`src/rtl/cdwu_pkg.sv`:
```
// cdwu_pkg: shared constants and helpers for the cdwu_rr write-conflict resolver
package cdwu_pkg;
  localparam int MODE_FIXED = 0;
  localparam int MODE_RR    = 1;
  function automatic int clog2(input int v);
    int r;
    r = 0;
    for (int i = 0; i < 31; i++) if ((1 << i) < v) r = i + 1;
    return r;
  endfunction
endpackage

```
`src/rtl/cdwu_arb.sv`:
```
// cdwu_arb: combinational one-hot winner select, fixed priority with aging or round-robin
//   req_i : pending channels
//   pri_i : aged (promoted) channels, subset of req_i, ignored in round-robin mode
//   ptr_i : round-robin start index, ignored in fixed mode
//   win_o : one-hot winner, all-zero when nothing is pending
//   idx_o : index of the winner, 0 when nothing is pending
module cdwu_arb import cdwu_pkg::*; #(
  parameter int NCH  = 3,
  parameter int MODE = MODE_FIXED,
  parameter int SELW = 2
) (
  input  logic [NCH-1:0]  req_i,
  input  logic [NCH-1:0]  pri_i,
  input  logic [SELW-1:0] ptr_i,
  output logic [NCH-1:0]  win_o,
  output logic [SELW-1:0] idx_o
);
  logic [NCH-1:0] cand;
  int base;
  int j;
  // fixed mode searches from 0 over the aged set if any, else over all pending
  assign cand = (MODE == MODE_RR) ? req_i : (|pri_i ? pri_i : req_i);
  assign base = (MODE == MODE_RR) ? int'(ptr_i) : 0;
  // walk the search order backwards so the earliest candidate is written last
  always_comb begin
    win_o = '0;
    idx_o = '0;
    j = 0;
    for (int i = NCH - 1; i >= 0; i--) begin
      j = (base + i) % NCH;
      if (cand[j]) begin
        win_o = '0;
        win_o[j] = 1'b1;
        idx_o = SELW'(j);
      end
    end
  end
endmodule

```
`src/rtl/cdwu_rr.sv`:
```
// cdwu_rr: registered multi-channel write-conflict resolver for the banked write port
//   clk, rst_n         : clock, asynchronous active-low reset
//   in_valid/in_ready  : per-channel request handshake (in_ready low during reset)
//   in_addr/in_data    : packed per-channel address and data
//   o_en/o_addr/o_data : registered write port
//   o_sel              : registered index of the issued channel
module cdwu_rr import cdwu_pkg::*; #(
  parameter int NCH      = 3,
  parameter int BANKBITS = 5,
  parameter int WORDBITS = 9,
  parameter int DATABITS = 64,
  parameter int MODE     = MODE_FIXED,
  parameter int AGELIMIT = 4,
  localparam int A       = BANKBITS + WORDBITS,
  localparam int SELW    = (clog2(NCH) > 1) ? clog2(NCH) : 1
) (
  input  logic                    clk,
  input  logic                    rst_n,
  input  logic [NCH-1:0]          in_valid,
  output logic [NCH-1:0]          in_ready,
  input  logic [NCH*A-1:0]        in_addr,
  input  logic [NCH*DATABITS-1:0] in_data,
  output logic                    o_en,
  output logic [A-1:0]            o_addr,
  output logic [DATABITS-1:0]     o_data,
  output logic [SELW-1:0]         o_sel
);
  localparam int AW = (clog2(AGELIMIT + 1) > 1) ? clog2(AGELIMIT + 1) : 1;
  localparam logic [AW-1:0] AGEMAX = AW'(AGELIMIT);
  localparam bit AGING = (MODE == MODE_FIXED) && (AGELIMIT != 0);
  logic [NCH-1:0]      pend_q, pend_d, acc, pri, win;
  logic [SELW-1:0]     idx, ptr_q, ptr_d, sel_q, sel_d;
  logic [A-1:0]        hold_addr_q [NCH];
  logic [DATABITS-1:0] hold_data_q [NCH];
  logic [AW-1:0]       age_q [NCH];
  logic [AW-1:0]       age_d [NCH];
  logic                en_q, en_d, any_win;
  logic [A-1:0]        addr_q, addr_d;
  logic [DATABITS-1:0] data_q, data_d;
  cdwu_arb #(.NCH(NCH), .MODE(MODE), .SELW(SELW)) u_arb (
    .req_i (pend_q),
    .pri_i (pri),
    .ptr_i (ptr_q),
    .win_o (win),
    .idx_o (idx)
  );
  // a winning channel may refill in the same cycle its entry leaves
  assign in_ready = rst_n ? (~pend_q | win) : '0;
  assign acc      = in_valid & in_ready;
  assign pend_d   = acc | (pend_q & ~win);
  assign any_win  = |win;
  assign en_d     = any_win;
  assign addr_d   = any_win ? hold_addr_q[idx] : addr_q;
  assign data_d   = any_win ? hold_data_q[idx] : data_q;
  assign sel_d    = any_win ? idx : sel_q;
  assign ptr_d    = (MODE == MODE_RR && any_win) ? ((idx == SELW'(NCH - 1)) ? '0 : idx + 1'b1) : ptr_q;
  always_comb begin
    for (int k = 0; k < NCH; k++) pri[k] = AGING && pend_q[k] && (age_q[k] == AGEMAX);
  end
  // age only counts consecutive denials of a pending entry, saturating at the limit
  always_comb begin
    for (int k = 0; k < NCH; k++)
      age_d[k] = (!AGING || !pend_q[k] || win[k]) ? '0 : ((age_q[k] == AGEMAX) ? age_q[k] : age_q[k] + 1'b1);
  end
  always_ff @(posedge clk or negedge rst_n) begin
    if (!rst_n) begin
      pend_q <= '0;
      age_q  <= '{default: '0};
      ptr_q  <= '0;
      en_q   <= 1'b0;
      addr_q <= '0;
      data_q <= '0;
      sel_q  <= '0;
    end else begin
      pend_q <= pend_d;
      age_q  <= age_d;
      ptr_q  <= ptr_d;
      en_q   <= en_d;
      addr_q <= addr_d;
      data_q <= data_d;
      sel_q  <= sel_d;
    end
  end
  // payload needs no reset: it is only observed while pend_q is set
  always_ff @(posedge clk) begin
    for (int k = 0; k < NCH; k++) begin
      if (acc[k]) begin
        hold_addr_q[k] <= in_addr[k*A +: A];
        hold_data_q[k] <= in_data[k*DATABITS +: DATABITS];
      end
    end
  end
  assign o_en   = en_q;
  assign o_addr = addr_q;
  assign o_data = data_q;
  assign o_sel  = sel_q;
endmodule

```
`config.mk`:
```
export PLATFORM = ihp-sg13g2
export DESIGN_NAME = cdwu_rr
export DESIGN_NICKNAME = d
export VERILOG_FILES = /design/src/rtl/cdwu_pkg.sv /design/src/rtl/cdwu_arb.sv /design/src/rtl/cdwu_rr.sv
export SDC_FILE = /design/constraint.sdc
export NUM_CORES = 1
export LEC_CHECK = 0
export BUFFER_PORTS_ARGS = -buffer_cell sg13g2_buf_2
export CORE_ASPECT_RATIO = 1.25
export CORE_MARGIN = 25
export CORE_UTILIZATION = 24
export CTS_CLUSTER_DIAMETER = 40
export DETAILED_ROUTE_END_ITERATION = 10
export PLACE_DENSITY = 0.51
export SLEW_MARGIN = 20
export SYNTH_ARGS = -nofsm -noshare
export SYNTH_HDL_FRONTEND = slang
export SYNTH_SLANG_ARGS = --single-unit
```
`constraint.sdc`:
```
create_clock -name clk -period 1.9 [get_ports clk]
set_input_delay 0.19 -clock clk [delete_from_list [all_inputs] [get_ports clk]]
set_output_delay 0.19 -clock clk [all_outputs]
set_load 0.005 [all_outputs]
```
==> results of run 1 <==
[kinds of logic after synthesis]
| logic type | synth area share |
|---|---|
| AO/OA/AOI/OAI | 0.005190 |
| buffers and inverters | 0.04029 |
| XOR/XNOR | 0.002769 |
| multiplexers | 0.3246 |
| flip-flops | 0.6113 |
| AND/OR/NAND/NOR | 0.01565 |
| other | 0.0002769 |
[power by group]
part           total (mW)  switching [mW]  internal (mW)
registers            11.4           0.468           10.9
clock network        11.1            3.00           8.10
logic                2.73           0.937           1.79
[cell usage in the layout, fill, tap and decap left out, drive strengths merged, types with 2 or more instances in the layout]
master and instances:
a22oi 2, nor3 4, inv 40, nand2 11, and2 8, xor2 2
a21oi 4, nand2b 8, mux2 468, tiehi 234, nor2b 3, buf 541
or2 3, xnor2 3, dfrbpq 327, dlygate4sd3 152, o21ai 8, nor2 8
[cell type report]
class                           instances  share of cell area
Clock inverter                         36            0.007003
Multi-Input combinational cell        534              0.2379
Tie cell                              234             0.04429
Sequential cell                       327              0.4177
Timing Repair Buffer                  582              0.1680
Inverter                                4           0.0005678
Clock buffer                          111              0.1245
[worst max path at each step]
stage	depth (start not counted)	slack [ps]	end
6_report	9	150	hold_data_q[1][9]$_DFFE_PP_
5_1_grt	8	4	in_ready[1]
4_1_cts	9	110	hold_data_q[1][9]$_DFFE_PP_
3_5_place_dp	9	110	hold_data_q[1][9]$_DFFE_PP_
3_3_place_gp	9	150	hold_data_q[1][13]$_DFFE_PP_
2_1_floorplan	11	420	o_data[10]$_DFFE_PN0P_
[per-layer routing]
| metal | GRT usage | vias up | share of wire |
|---|---|---|---|
| Metal5 | 0 | - | 0.00023 |
| Metal4 | 0 | 2 | 0.0011 |
| Metal3 | 0.1020 | 22 | 0.51 |
| Metal2 | 0.1164 | 4080 | 0.49 |
| Metal1 | - | 5122 | - |
[worst reg2reg max path, stage by stage (launching register included)]
cell	delay, ps
sg13g2_dfrbpq_1	200
sg13g2_nand2b_2	140
sg13g2_or3_1	180
sg13g2_o21ai_1	130
sg13g2_buf_1	150
sg13g2_o21ai_1	100
sg13g2_a21oi_2	150
sg13g2_buf_2	230
sg13g2_buf_4	200
sg13g2_mux2_1	170
[what timing repair did]
| action | CTS | global route |
|---|---|---|
| hold endpoints to repair | 122 | 30 |
| endpoints found under the setup margin | 0 | 0 |
| hold buffers | 122 | 30 |
[flip-flops by register name, summed over array words and instances, names as in the netlist]
| name | count |
|---|---|
| hold_data_q | 192 |
| o_data | 64 |
| hold_addr_q | 42 |
| o_addr | 14 |
| age_q | 9 |
| pend_q | 3 |
| o_sel | 2 |
| o_en | 1 |
==> results.yml, run 1 <==
cells_and_area:
  final_cell_area_mm2: 0.03835
  layout.area.seq_mm2: 0.01602
  post-route-util: 0.3549
  multi_input_comb_area_mm2: 0.009125
  final_nets: 2015
  fraction_of_final_layout_cells_with_drive_strength_greater_than_1: 0.2806
  antenna_cells_inserted: 0
  final.fill_count: 6587
  final-instance-count-excl-fill: 1828
  area_growth_syn_to_layout_pct: 46.32
detailed_routing:
  antenna_violating_nets_remaining: 0
  vias_per_cell: 5.047
  wl_metal2_um: 29480
  detail_route.iter0.violations: 253
  routed-wl-metal3_um: 31060
  postRouteWirelength_um: 60620
  drt-pass1-iter-count: 5
  metal4_wire_length_um: 65
  wire_per_inst_um: 33.16
  remaining_drc_errors: 0
  vias: 9226
run_status:
  outcome: "complete, but fails checks"
  violated_checks: "fanout limit"
pwr:
  total_power_mw: 25.22
  max-vdd-ir-drop_v: 0.006103
  power-per-cell-area_mw_per_mm2: 657.8
  leakagePower_nw: 4723
clock_network:
  clock_tree.buffer_depth: 3
  clk_transition_reported_paths_ps: 20
  worst_skew_pair.late_latency_ps: 330
  post-cts-setup-buffer-count: 0
  clock-sinks: 327
  clockRootBuffer: "sg13g2_buf_16"
  cts_tree: "done"
  cts.repair.resized: 0
  total_clock_buffers_created_by_cts: 93
  ctsHtreeMaxLevel: 4
global_route:
  grt_max_degree: 17
  grt_remaining_overflow: 0
  grt_use_total: 0.05442
  grt_first_pass_wirelength_um: 86100
  first_global_vias: 10830
  antenna_violations_before_repair: 1
logic_synthesis:
  post_synth_instance_area_mm2: 0.02621
  ys_seq_area_frac: 0.6113
  synth_seq_cells: 327
  ys_dominant_reg_cell: "sg13g2_dfrbpq_1"
  netlist_top_cells_area: "sg13g2_dfrbpq_1 61%, sg13g2_mux2_1 32%, sg13g2_buf_8 1.4%"
  cell_with_the_most_instances_after_synthesis: "sg13g2_mux2_1"
  synthCells: 923
  synthesis.yosys.warnings: 3
  yosysUniqueCellTypes: 27
  synth_area_per_inst_um2: 28.39
  yosys.area.top_type: "sg13g2_dfrbpq_1"
  share_of_the_synthesized_area_in_the_top_cell_type: 0.6113
  synth_commonest_cells: "460 x sg13g2_mux2_1, 327 x sg13g2_dfrbpq_1, 16 x sg13g2_buf_8, 13 x sg13g2_buf_1"
timing:
  tightest_slew_ps: 293.7
  finalHoldWorstSlack_ps: 54.00
  final_critical_path_setup_slack_ps: 149.8
  drv_fanout: 1
  timing.slew.headroom: 0.8829
  fin_tns_setup_ps: 0
  timing.fmax_mhz: 571.4
  timing.clock.skew_ps: 10.28
  final_hold_viol_count: 0
  clock_period_minus_final_worst_setup_slack_ps: 1750
  finalSetupViolations: 0
  min_period_over_period: 0.9212
  rsz0062_at_grt: "false"
  final_max_slew_viol_count: 0
critical_path:
  crit_fanout: 8
  critical_path_required_ps: 2110
  timing_worst_setup_path_type: "reg2reg"
  timing.rr.start: "age_q[3]$_DFFE_PN0P_"
  worst-path-buf-inv: 3
  cp_slowest_stage_delay_ps: 230
  worst_ep_arrival_time_ps: 1960
  critical_path.endpoint_type: "register"
  setup.worst_path.start: "age_q[3]$_DFFE_PN0P_"
  timing.critical_path.from_type: "register"
  cp_common_cell: "sg13g2_o21ai_1"
  timing.rr.end: "hold_data_q[1][9]$_DFFE_PP_"
  timing.critical_path.max_delay_family: "buffers and inverters"
  cpMaxStageDelayCell: "sg13g2_buf_2"
  ff2ff_setup_slack_ps: 150
  worstRegToRegCells: 9
  crit_chain: "nand2b_2, or3_1, o21ai_1, buf_1, o21ai_1, a21oi_2, buf_2, buf_4, mux2_1"
hold_path:
  min_path_cells: 2
  hold_start: "in_data[83]"
  worst_hold_path_type: "in2reg"
  timing.hold.worst_endpoint: "hold_data_q[1][19]$_DFFE_PP_"
placement:
  dpl_cell_area_mm2: 0.03082
  dp_slack_ps: 105.4
  place.port_buffers: 322
  place_congestion: 0.5447
  placed_cells: 1529
  hpwl_um: 47380
floorplan:
  io_pins: 323
  core-area_mm2: 0.1081
  tapCellCount: 0
  fp.dieArea_mm2: 0.1449
  die_w_um: 345.6
  floorplan.initialDensity: 0.2425
  die_height_um: 419.5
  number_of_rows_created_at_floorplan: 97
flow_run:
  cap_viol_max_count: 0
No activity file was read; power rests on OpenSTA's default activity.
==> run 2: changes to the inputs <==
--- a/config.mk
+++ b/config.mk
@@ -13,4 +13,5 @@
 export DETAILED_ROUTE_END_ITERATION = 10
 export PLACE_DENSITY = 0.51
+export REMOVE_ABC_BUFFERS = 1
 export SLEW_MARGIN = 20
 export SYNTH_ARGS = -nofsm -noshare
==> constraint.sdc (replaced) <==
create_clock -name clk -period 1.9 [get_ports clk]
set_input_delay 0.095 -clock clk [delete_from_list [all_inputs] [get_ports clk]]
set_output_delay 0.095 -clock clk [all_outputs]
set_load 0.005 [all_outputs]
==> results.yml, run 2 (synthesized netlist as in run 1, its figures left out) <==
timing:
  drv_fanout: 1
  finalSetupViolations: 0
  timing.slew.headroom: 0.8705
  timing.clock.skew_ps: 14.46
  finalHoldWorstSlack_ps: 56.55
  timing.fmax_mhz: 570.0
  rsz0062_at_grt: "false"
  clock_period_minus_final_worst_setup_slack_ps: 1754
  min_period_over_period: 0.9233
  final_critical_path_setup_slack_ps: 145.7
  final_hold_viol_count: 0
  final_max_slew_viol_count: 0
  tightest_slew_ps: 324.7
clock_network:
  clockRootBuffer: "sg13g2_buf_16"
  worst_skew_pair.late_latency_ps: 340
  clk_transition_reported_paths_ps: 20
  post-cts-setup-buffer-count: 0
  ctsHtreeMaxLevel: 4
  clock-sinks: 327
  total_clock_buffers_created_by_cts: 90
  clock_tree.buffer_depth: 3
  cts_tree: "done"
cells_and_area:
  area_growth_syn_to_layout_pct: 52.69
  final_cell_area_mm2: 0.04002
  mostFrequentLayoutCells: "460 x sg13g2_mux2_1, 343 x sg13g2_buf_2, 327 x sg13g2_dfrbpq_1, 236 x sg13g2_dlygate4sd3_1, 234 x sg13g2_tiehi"
  antenna_cells_inserted: 0
  fraction_of_final_layout_cells_with_drive_strength_greater_than_1: 0.2689
  final-instance-count-excl-fill: 1919
  largest_reg_flops: 192
  max_flop_register: "hold_data_q"
  final_nets: 2102
  most_frequent_standard_cell_in_the_layout_excluding_fill_and_tap_cells: "sg13g2_mux2_1"
detailed_routing:
  wire_per_inst_um: 32.36
  postRouteWirelength_um: 62090
  antenna_violating_nets_remaining: 0
  vias_per_cell: 4.919
  detail_route.iter0.violations: 310
  vias: 9439
  remaining_drc_errors: 0
  drt-pass1-iter-count: 4
critical_path:
  timing.critical_path.from_type: "register"
  crit_chain: "nand2b_1, o21ai_1, a22oi_1, nor2_2, buf_8, buf_8, buf_1, mux2_1"
  critical_path_required_ps: 2110
  critical_path.endpoint_type: "register"
  worst_ep_arrival_time_ps: 1960
  timing_worst_setup_path_type: "reg2reg"
  cpMaxStageDelayCell: "sg13g2_nor2_2"
  cp_common_cell: "sg13g2_buf_8"
  cp_slowest_stage_delay_ps: 270
  crit_fanout: 8
pwr:
  share_seq_of_total_power: 0.444
  total_power_mw: 25.69
  switching_share: 0.1739
  power.share.clock: 0.445
  p_comb_frac: 0.112
  p_int_mw: 21.22
  leakagePower_nw: 4660
  power_switching_mw: 4.467
  max-vdd-ir-drop_v: 0.01170
  power-per-cell-area_mw_per_mm2: 641.9
floorplan:
  io_pins: 323
  number_of_rows_created_at_floorplan: 97
  core-area_mm2: 0.1081
  fp.dieArea_mm2: 0.1449
  die_w_um: 345.6
  floorplan.initialDensity: 0.2425
  die_height_um: 419.5
  tapCellCount: 0
global_route:
  antenna_violations_before_repair: 0
  grt_use_total: 0.05651
  grt_remaining_overflow: 0
  grt_first_pass_wirelength_um: 89810
  first_global_vias: 11170
  grt_max_degree: 17
hold_path:
  worst_hold_path_type: "in2async"
run_status:
  violated_checks: "fanout limit"
  outcome: "complete, but fails checks"
placement:
  dp_slack_ps: -158.0
  dpl_cell_area_mm2: 0.03095
  placed_cells: 1535
  hpwl_um: 48100
  place_congestion: 0.5634
  place.port_buffers: 322
flow_run:
  cap_viol_max_count: 0
## run 2: cell count changes in the layout (fill, tap and decap cells not counted), sizes merged
cell,before,now
inv,40,35
buf,541,553
dlygate4sd3,152,236
## run 2: cell type report
cell class,count,area [µm²]
sequential,327,16020
timing repair buffer,672,7963
multi-input combinational,534,9128
inverter,4,21.77
fill,6441,68050
tie,234,1698
clock buffer,117,4959
clock inverter,31,226.8
## run 2: final timing paths
| path | from | end | slack [ps] | cells after the start |
|---|---|---|---|---|
| worst max-delay path | pend_q[2]$_DFF_PN0_ | o_data[16]$_DFFE_PN0P_ | 150 | 8 |
| worst min-delay path | rst_n | o_addr[3]$_DFFE_PN0P_ | 60 | 1 |
| worst max register to register | pend_q[2]$_DFF_PN0_ | o_data[16]$_DFFE_PN0P_ | 150 | 8 |
| worst min register to register | age_q[6]$_DFF_PN0_ | age_q[6]$_DFF_PN0_ | 290 | 1 |
| max in group asynchronous | rst_n | o_data[16]$_DFFE_PN0P_ | 910 | 4 |
| min in group clk | rst_n | pend_q[2]$_DFF_PN0_ | 200 | 4 |
## run 2: metrics by stage
stage / TNS, ps / utilization
2_1_floorplan: -289840 / -
3_3_place_gp: 0 / 0.2863
3_5_place_dp: -1164 / 0.2864
4_1_cts: 0 / 0.3701
5_1_grt: 0 / 0.3703
6_report: 0 / 0.3703
## run 2: what timing repair did
item | 4_1_cts | 5_1_grt
hold buffers | 236 | 0
setup endpoints to repair | 8 | 32
resized for setup | 1 | 6
endpoints found under the hold margin | 236 | 0
gates cloned | 0 | 0
pin swaps | 0 | 1
## run 2: worst max-delay path, delay by kind of cell (launching register included)
kind | cells | cell delay [ps]
buffers and inverters | 3 | 490
DFF | 1 | 230
and+or+nand+nor | 2 | 420
AOI/OAI and AO/OA | 2 | 270
muxes | 1 | 220
## run 2: power by group through the flow
| stage | combinational [mW] | sequential, mW | clock [mW] |
|---|---|---|---|
| floorplan | 1.85 | 11.3 | 0 |
| global placement | 2.58 | 11.5 | 0 |
| detailed placement | 2.61 | 11.5 | 0 |
| CTS | 2.93 | 11.4 | 11.6 |
| global route | 3.16 | 11.5 | 11.9 |
| finish | 2.87 | 11.4 | 11.4 |
## run 2: metal layers
layer | global-route usage | vias up | routed length, µm
Metal4 | 0.0008941 | 0 | 573
Metal1 | - | 5308 | -
Metal3 | 0.09954 | 39 | 30070
Metal2 | 0.1278 | 4092 | 31450
Metal5 | 0 | - | 0
==> run 3: changes to the inputs <==
Settings changed: ABC_AREA set to 1, PLACE_DENSITY 0.51 to 0.5.
==> results.yml, run 3 <==
run_status:
  outcome: "complete, but fails checks"
  violated_checks: "fanout limit"
logic_synthesis:
  synthesis.yosys.warnings: 3
  ys_dominant_reg_cell: "sg13g2_dfrbpq_1"
  synth_commonest_cells: "412 x sg13g2_nand2_1, 327 x sg13g2_dfrbpq_1, 245 x sg13g2_inv_1, 237 x sg13g2_o21ai_1, 161 x sg13g2_nand3_1"
  netlist_top_cells_area: "sg13g2_dfrbpq_1 58%, sg13g2_nand2_1 11%, sg13g2_o21ai_1 7.8%"
  yosysUniqueCellTypes: 20
  cell_with_the_most_instances_after_synthesis: "sg13g2_nand2_1"
  synth_area_per_inst_um2: 16.39
  post_synth_instance_area_mm2: 0.02767
  synthCells: 1688
  yosys.area.top_type: "sg13g2_dfrbpq_1"
  ys_seq_area_frac: 0.5790
  synth_seq_cells: 327
  share_of_the_synthesized_area_in_the_top_cell_type: 0.5790
clock_network:
  clock_tree.buffer_depth: 3
  cts_tree: "done"
  post-cts-setup-buffer-count: 0
  clock-sinks: 327
  total_clock_buffers_created_by_cts: 97
  ctsHtreeMaxLevel: 4
  worst_skew_pair.late_latency_ps: 340
  clockRootBuffer: "sg13g2_buf_16"
  clk_transition_reported_paths_ps: 20
timing:
  fin_tns_setup_ps: 0
  final_hold_viol_count: 0
  tightest_slew_ps: 253.0
  timing.clock.skew_ps: 12.69
  final_critical_path_setup_slack_ps: 141.7
  timing.slew.headroom: 0.8991
  finalSetupViolations: 0
  clock_period_minus_final_worst_setup_slack_ps: 1758
  finalHoldWorstSlack_ps: 143.1
  timing.fmax_mhz: 568.7
  drv_fanout: 1
  final_max_slew_viol_count: 0
  rsz0062_at_grt: "false"
  min_period_over_period: 0.9254
pwr:
  p_int_mw: 24.13
  switching_share: 0.2468
  power-per-cell-area_mw_per_mm2: 760.2
  leakagePower_nw: 4852
  p_comb_frac: 0.206
  share_seq_of_total_power: 0.435
  power_switching_mw: 7.909
  max-vdd-ir-drop_v: 0.01256
  power.share.clock: 0.358
detailed_routing:
  remaining_drc_errors: 0
  detail_route.iter0.violations: 544
  drt-pass1-iter-count: 4
  wire_per_inst_um: 28.10
  wl_metal2_um: 38790
  vias_per_cell: 4.999
  vias: 13690
  postRouteWirelength_um: 76970
  metal4_wire_length_um: 651
  antenna_violating_nets_remaining: 0
  routed-wl-metal3_um: 37410
cells_and_area:
  most_frequent_standard_cell_in_the_layout_excluding_fill_and_tap_cells: "sg13g2_nand2_1"
  mostFrequentLayoutCells: "412 x sg13g2_nand2_1, 367 x sg13g2_buf_2, 327 x sg13g2_dfrbpq_1, 261 x sg13g2_inv_1, 237 x sg13g2_o21ai_1"
  final_nets: 2921
  max_flop_register: "hold_data_q"
  largest_reg_flops: 192
  post-route-util: 0.3682
  final_cell_area_mm2: 0.04215
  fraction_of_final_layout_cells_with_drive_strength_greater_than_1: 0.1957
  final.fill_count: 7246
  area_growth_syn_to_layout_pct: 52.37
  antenna_cells_inserted: 0
hold_path:
  worst_hold_path_type: "in2reg"
floorplan:
  tapCellCount: 0
  floorplan.initialDensity: 0.2416
  die_height_um: 429.6
  fp.dieArea_mm2: 0.1519
  core-area_mm2: 0.1145
  number_of_rows_created_at_floorplan: 100
  die_w_um: 353.7
  io_pins: 323
global_route:
  antenna_violations_before_repair: 2
  grt_max_degree: 17
  grt_first_pass_wirelength_um: 112600
  first_global_vias: 14880
  grt_use_total: 0.06575
  grt_remaining_overflow: 0
critical_path:
  crit_fanout: 8
  worst_ep_arrival_time_ps: 1970
  critical_path_required_ps: 2110
  timing_worst_setup_path_type: "reg2reg"
  critical_path.endpoint_type: "register"
  timing.critical_path.from_type: "register"
flow_run:
  cap_viol_max_count: 0
placement:
  dp_slack_ps: 45.52
  place.port_buffers: 322
  hpwl_um: 61260
  dpl_cell_area_mm2: 0.03307
  place_congestion: 0.5401
[run 3: changes by cell type after synthesis, moves of 8 or more]
| cell | previous run | this run |
|---|---|---|
| sg13g2_nand2_1 | 11 | 412 |
| sg13g2_nand3_1 | 1 | 161 |
| sg13g2_buf_1 | 13 | 60 |
| sg13g2_buf_2 | 11 | 40 |
| sg13g2_o21ai_1 | 8 | 237 |
| sg13g2_mux2_1 | 460 | 78 |
| sg13g2_buf_4 | 10 | 21 |
| sg13g2_inv_1 | 4 | 245 |
| sg13g2_nand4_1 | 0 | 78 |
| sg13g2_mux2_2 | 8 | 0 |
| sg13g2_buf_8 | 16 | 5 |
[run 3: cell type report]
| type | count | area (µm²) | share of cell area |
|---|---|---|---|
| clock buffers | 118 | 4939 | 0.1172 |
| tie cells | 234 | 1698 | 0.04029 |
| clock inverters | 38 | 275.8 | 0.006542 |
| repair buffers | 788 | 8802 | 0.2088 |
| inverters | 245 | 1334 | 0.03164 |
| flip-flops and latches | 327 | 16020 | 0.3800 |
| multi-input cells | 989 | 9087 | 0.2156 |
[run 3: layer usage]
layer   track usage  vias up  part of all wire
Metal1            -     7552                 -
Metal2       0.1503     6005              0.50
Metal3       0.1157      128              0.49
Metal4            0        7            0.0085
Metal5            0        -            0.0016
[run 3: power groups by stage]
stage                     Clock, mW  Combinational [mW]  Sequential (mW)
after floorplan                   0                3.72             13.7
after global routing           11.9                7.56             14.2
final                          11.5                6.61             13.9
after detailed placement          0                6.37             14.0
after global placement            0                6.26             14.0
after CTS                      11.6                6.70             14.0
[run 3: cell families (layout without fill, tap and decap cells)]
group,Yosys count,after routing,synth area share
buffers and inverters,371,1189,0.09234
DFF,327,327,0.5790
and+or+nand+nor,668,668,0.1967
xor gates and xnor gates,3,3,0.001574
AOI/OAI and AO/OA,240,240,0.07890
muxes,78,78,0.05115
other,1,234,0.0002623
[run 3: worst max-delay path, cell delays in order, from the launching register on]
cell             delay, ps
sg13g2_dfrbpq_1        210
sg13g2_nand2_1          60
sg13g2_inv_1            30
sg13g2_nand2_1          60
sg13g2_nand3_1         160
sg13g2_nand2_1          70
sg13g2_nand2_1         120
sg13g2_nand3_1          90
sg13g2_buf_2           140
sg13g2_buf_1           200
sg13g2_buf_1           230
sg13g2_nand3_1         150
sg13g2_nand2_1          70
sg13g2_o21ai_1          40
[run 3: through the flow]
step,instances,total power [mW]
2_1_floorplan,1795,17.41
4_1_cts,2739,32.29
3_5_place_dp,2348,20.39
5_1_grt,2739,33.67
3_3_place_gp,2348,20.25
6_report,2739,32.04
[run 3: what timing repair did]
item | 4_1_cts | 5_1_grt
gates resized for setup | 1 | 17
pin swaps | 0 | 0
hold buffers | 235 | 0
endpoints found under the setup margin | 3 | 47
endpoints found under the hold margin | 236 | 0
gates cloned | 0 | 0
[run 3: worst paths after layout]
| path | from | endpoint | slack, ps | cells past startpoint |
|---|---|---|---|---|
| worst min-delay path | in_valid[1] | hold_data_q[1][27]$_DFFE_PP_ | 140 | 4 |
| min in group asynchronous | rst_n | age_q[6]$_DFF_PN0_ | 410 | 2 |
| worst max register to register | pend_q[1]$_DFF_PN0_ | o_data[48]$_DFFE_PN0P_ | 140 | 13 |
| worst max-delay path | pend_q[1]$_DFF_PN0_ | o_data[48]$_DFFE_PN0P_ | 140 | 13 |
| max in group asynchronous | rst_n | o_addr[12]$_DFFE_PN0P_ | 660 | 6 |
| worst min register to register | age_q[3]$_DFFE_PN0P_ | age_q[3]$_DFFE_PN0P_ | 280 | 1 |
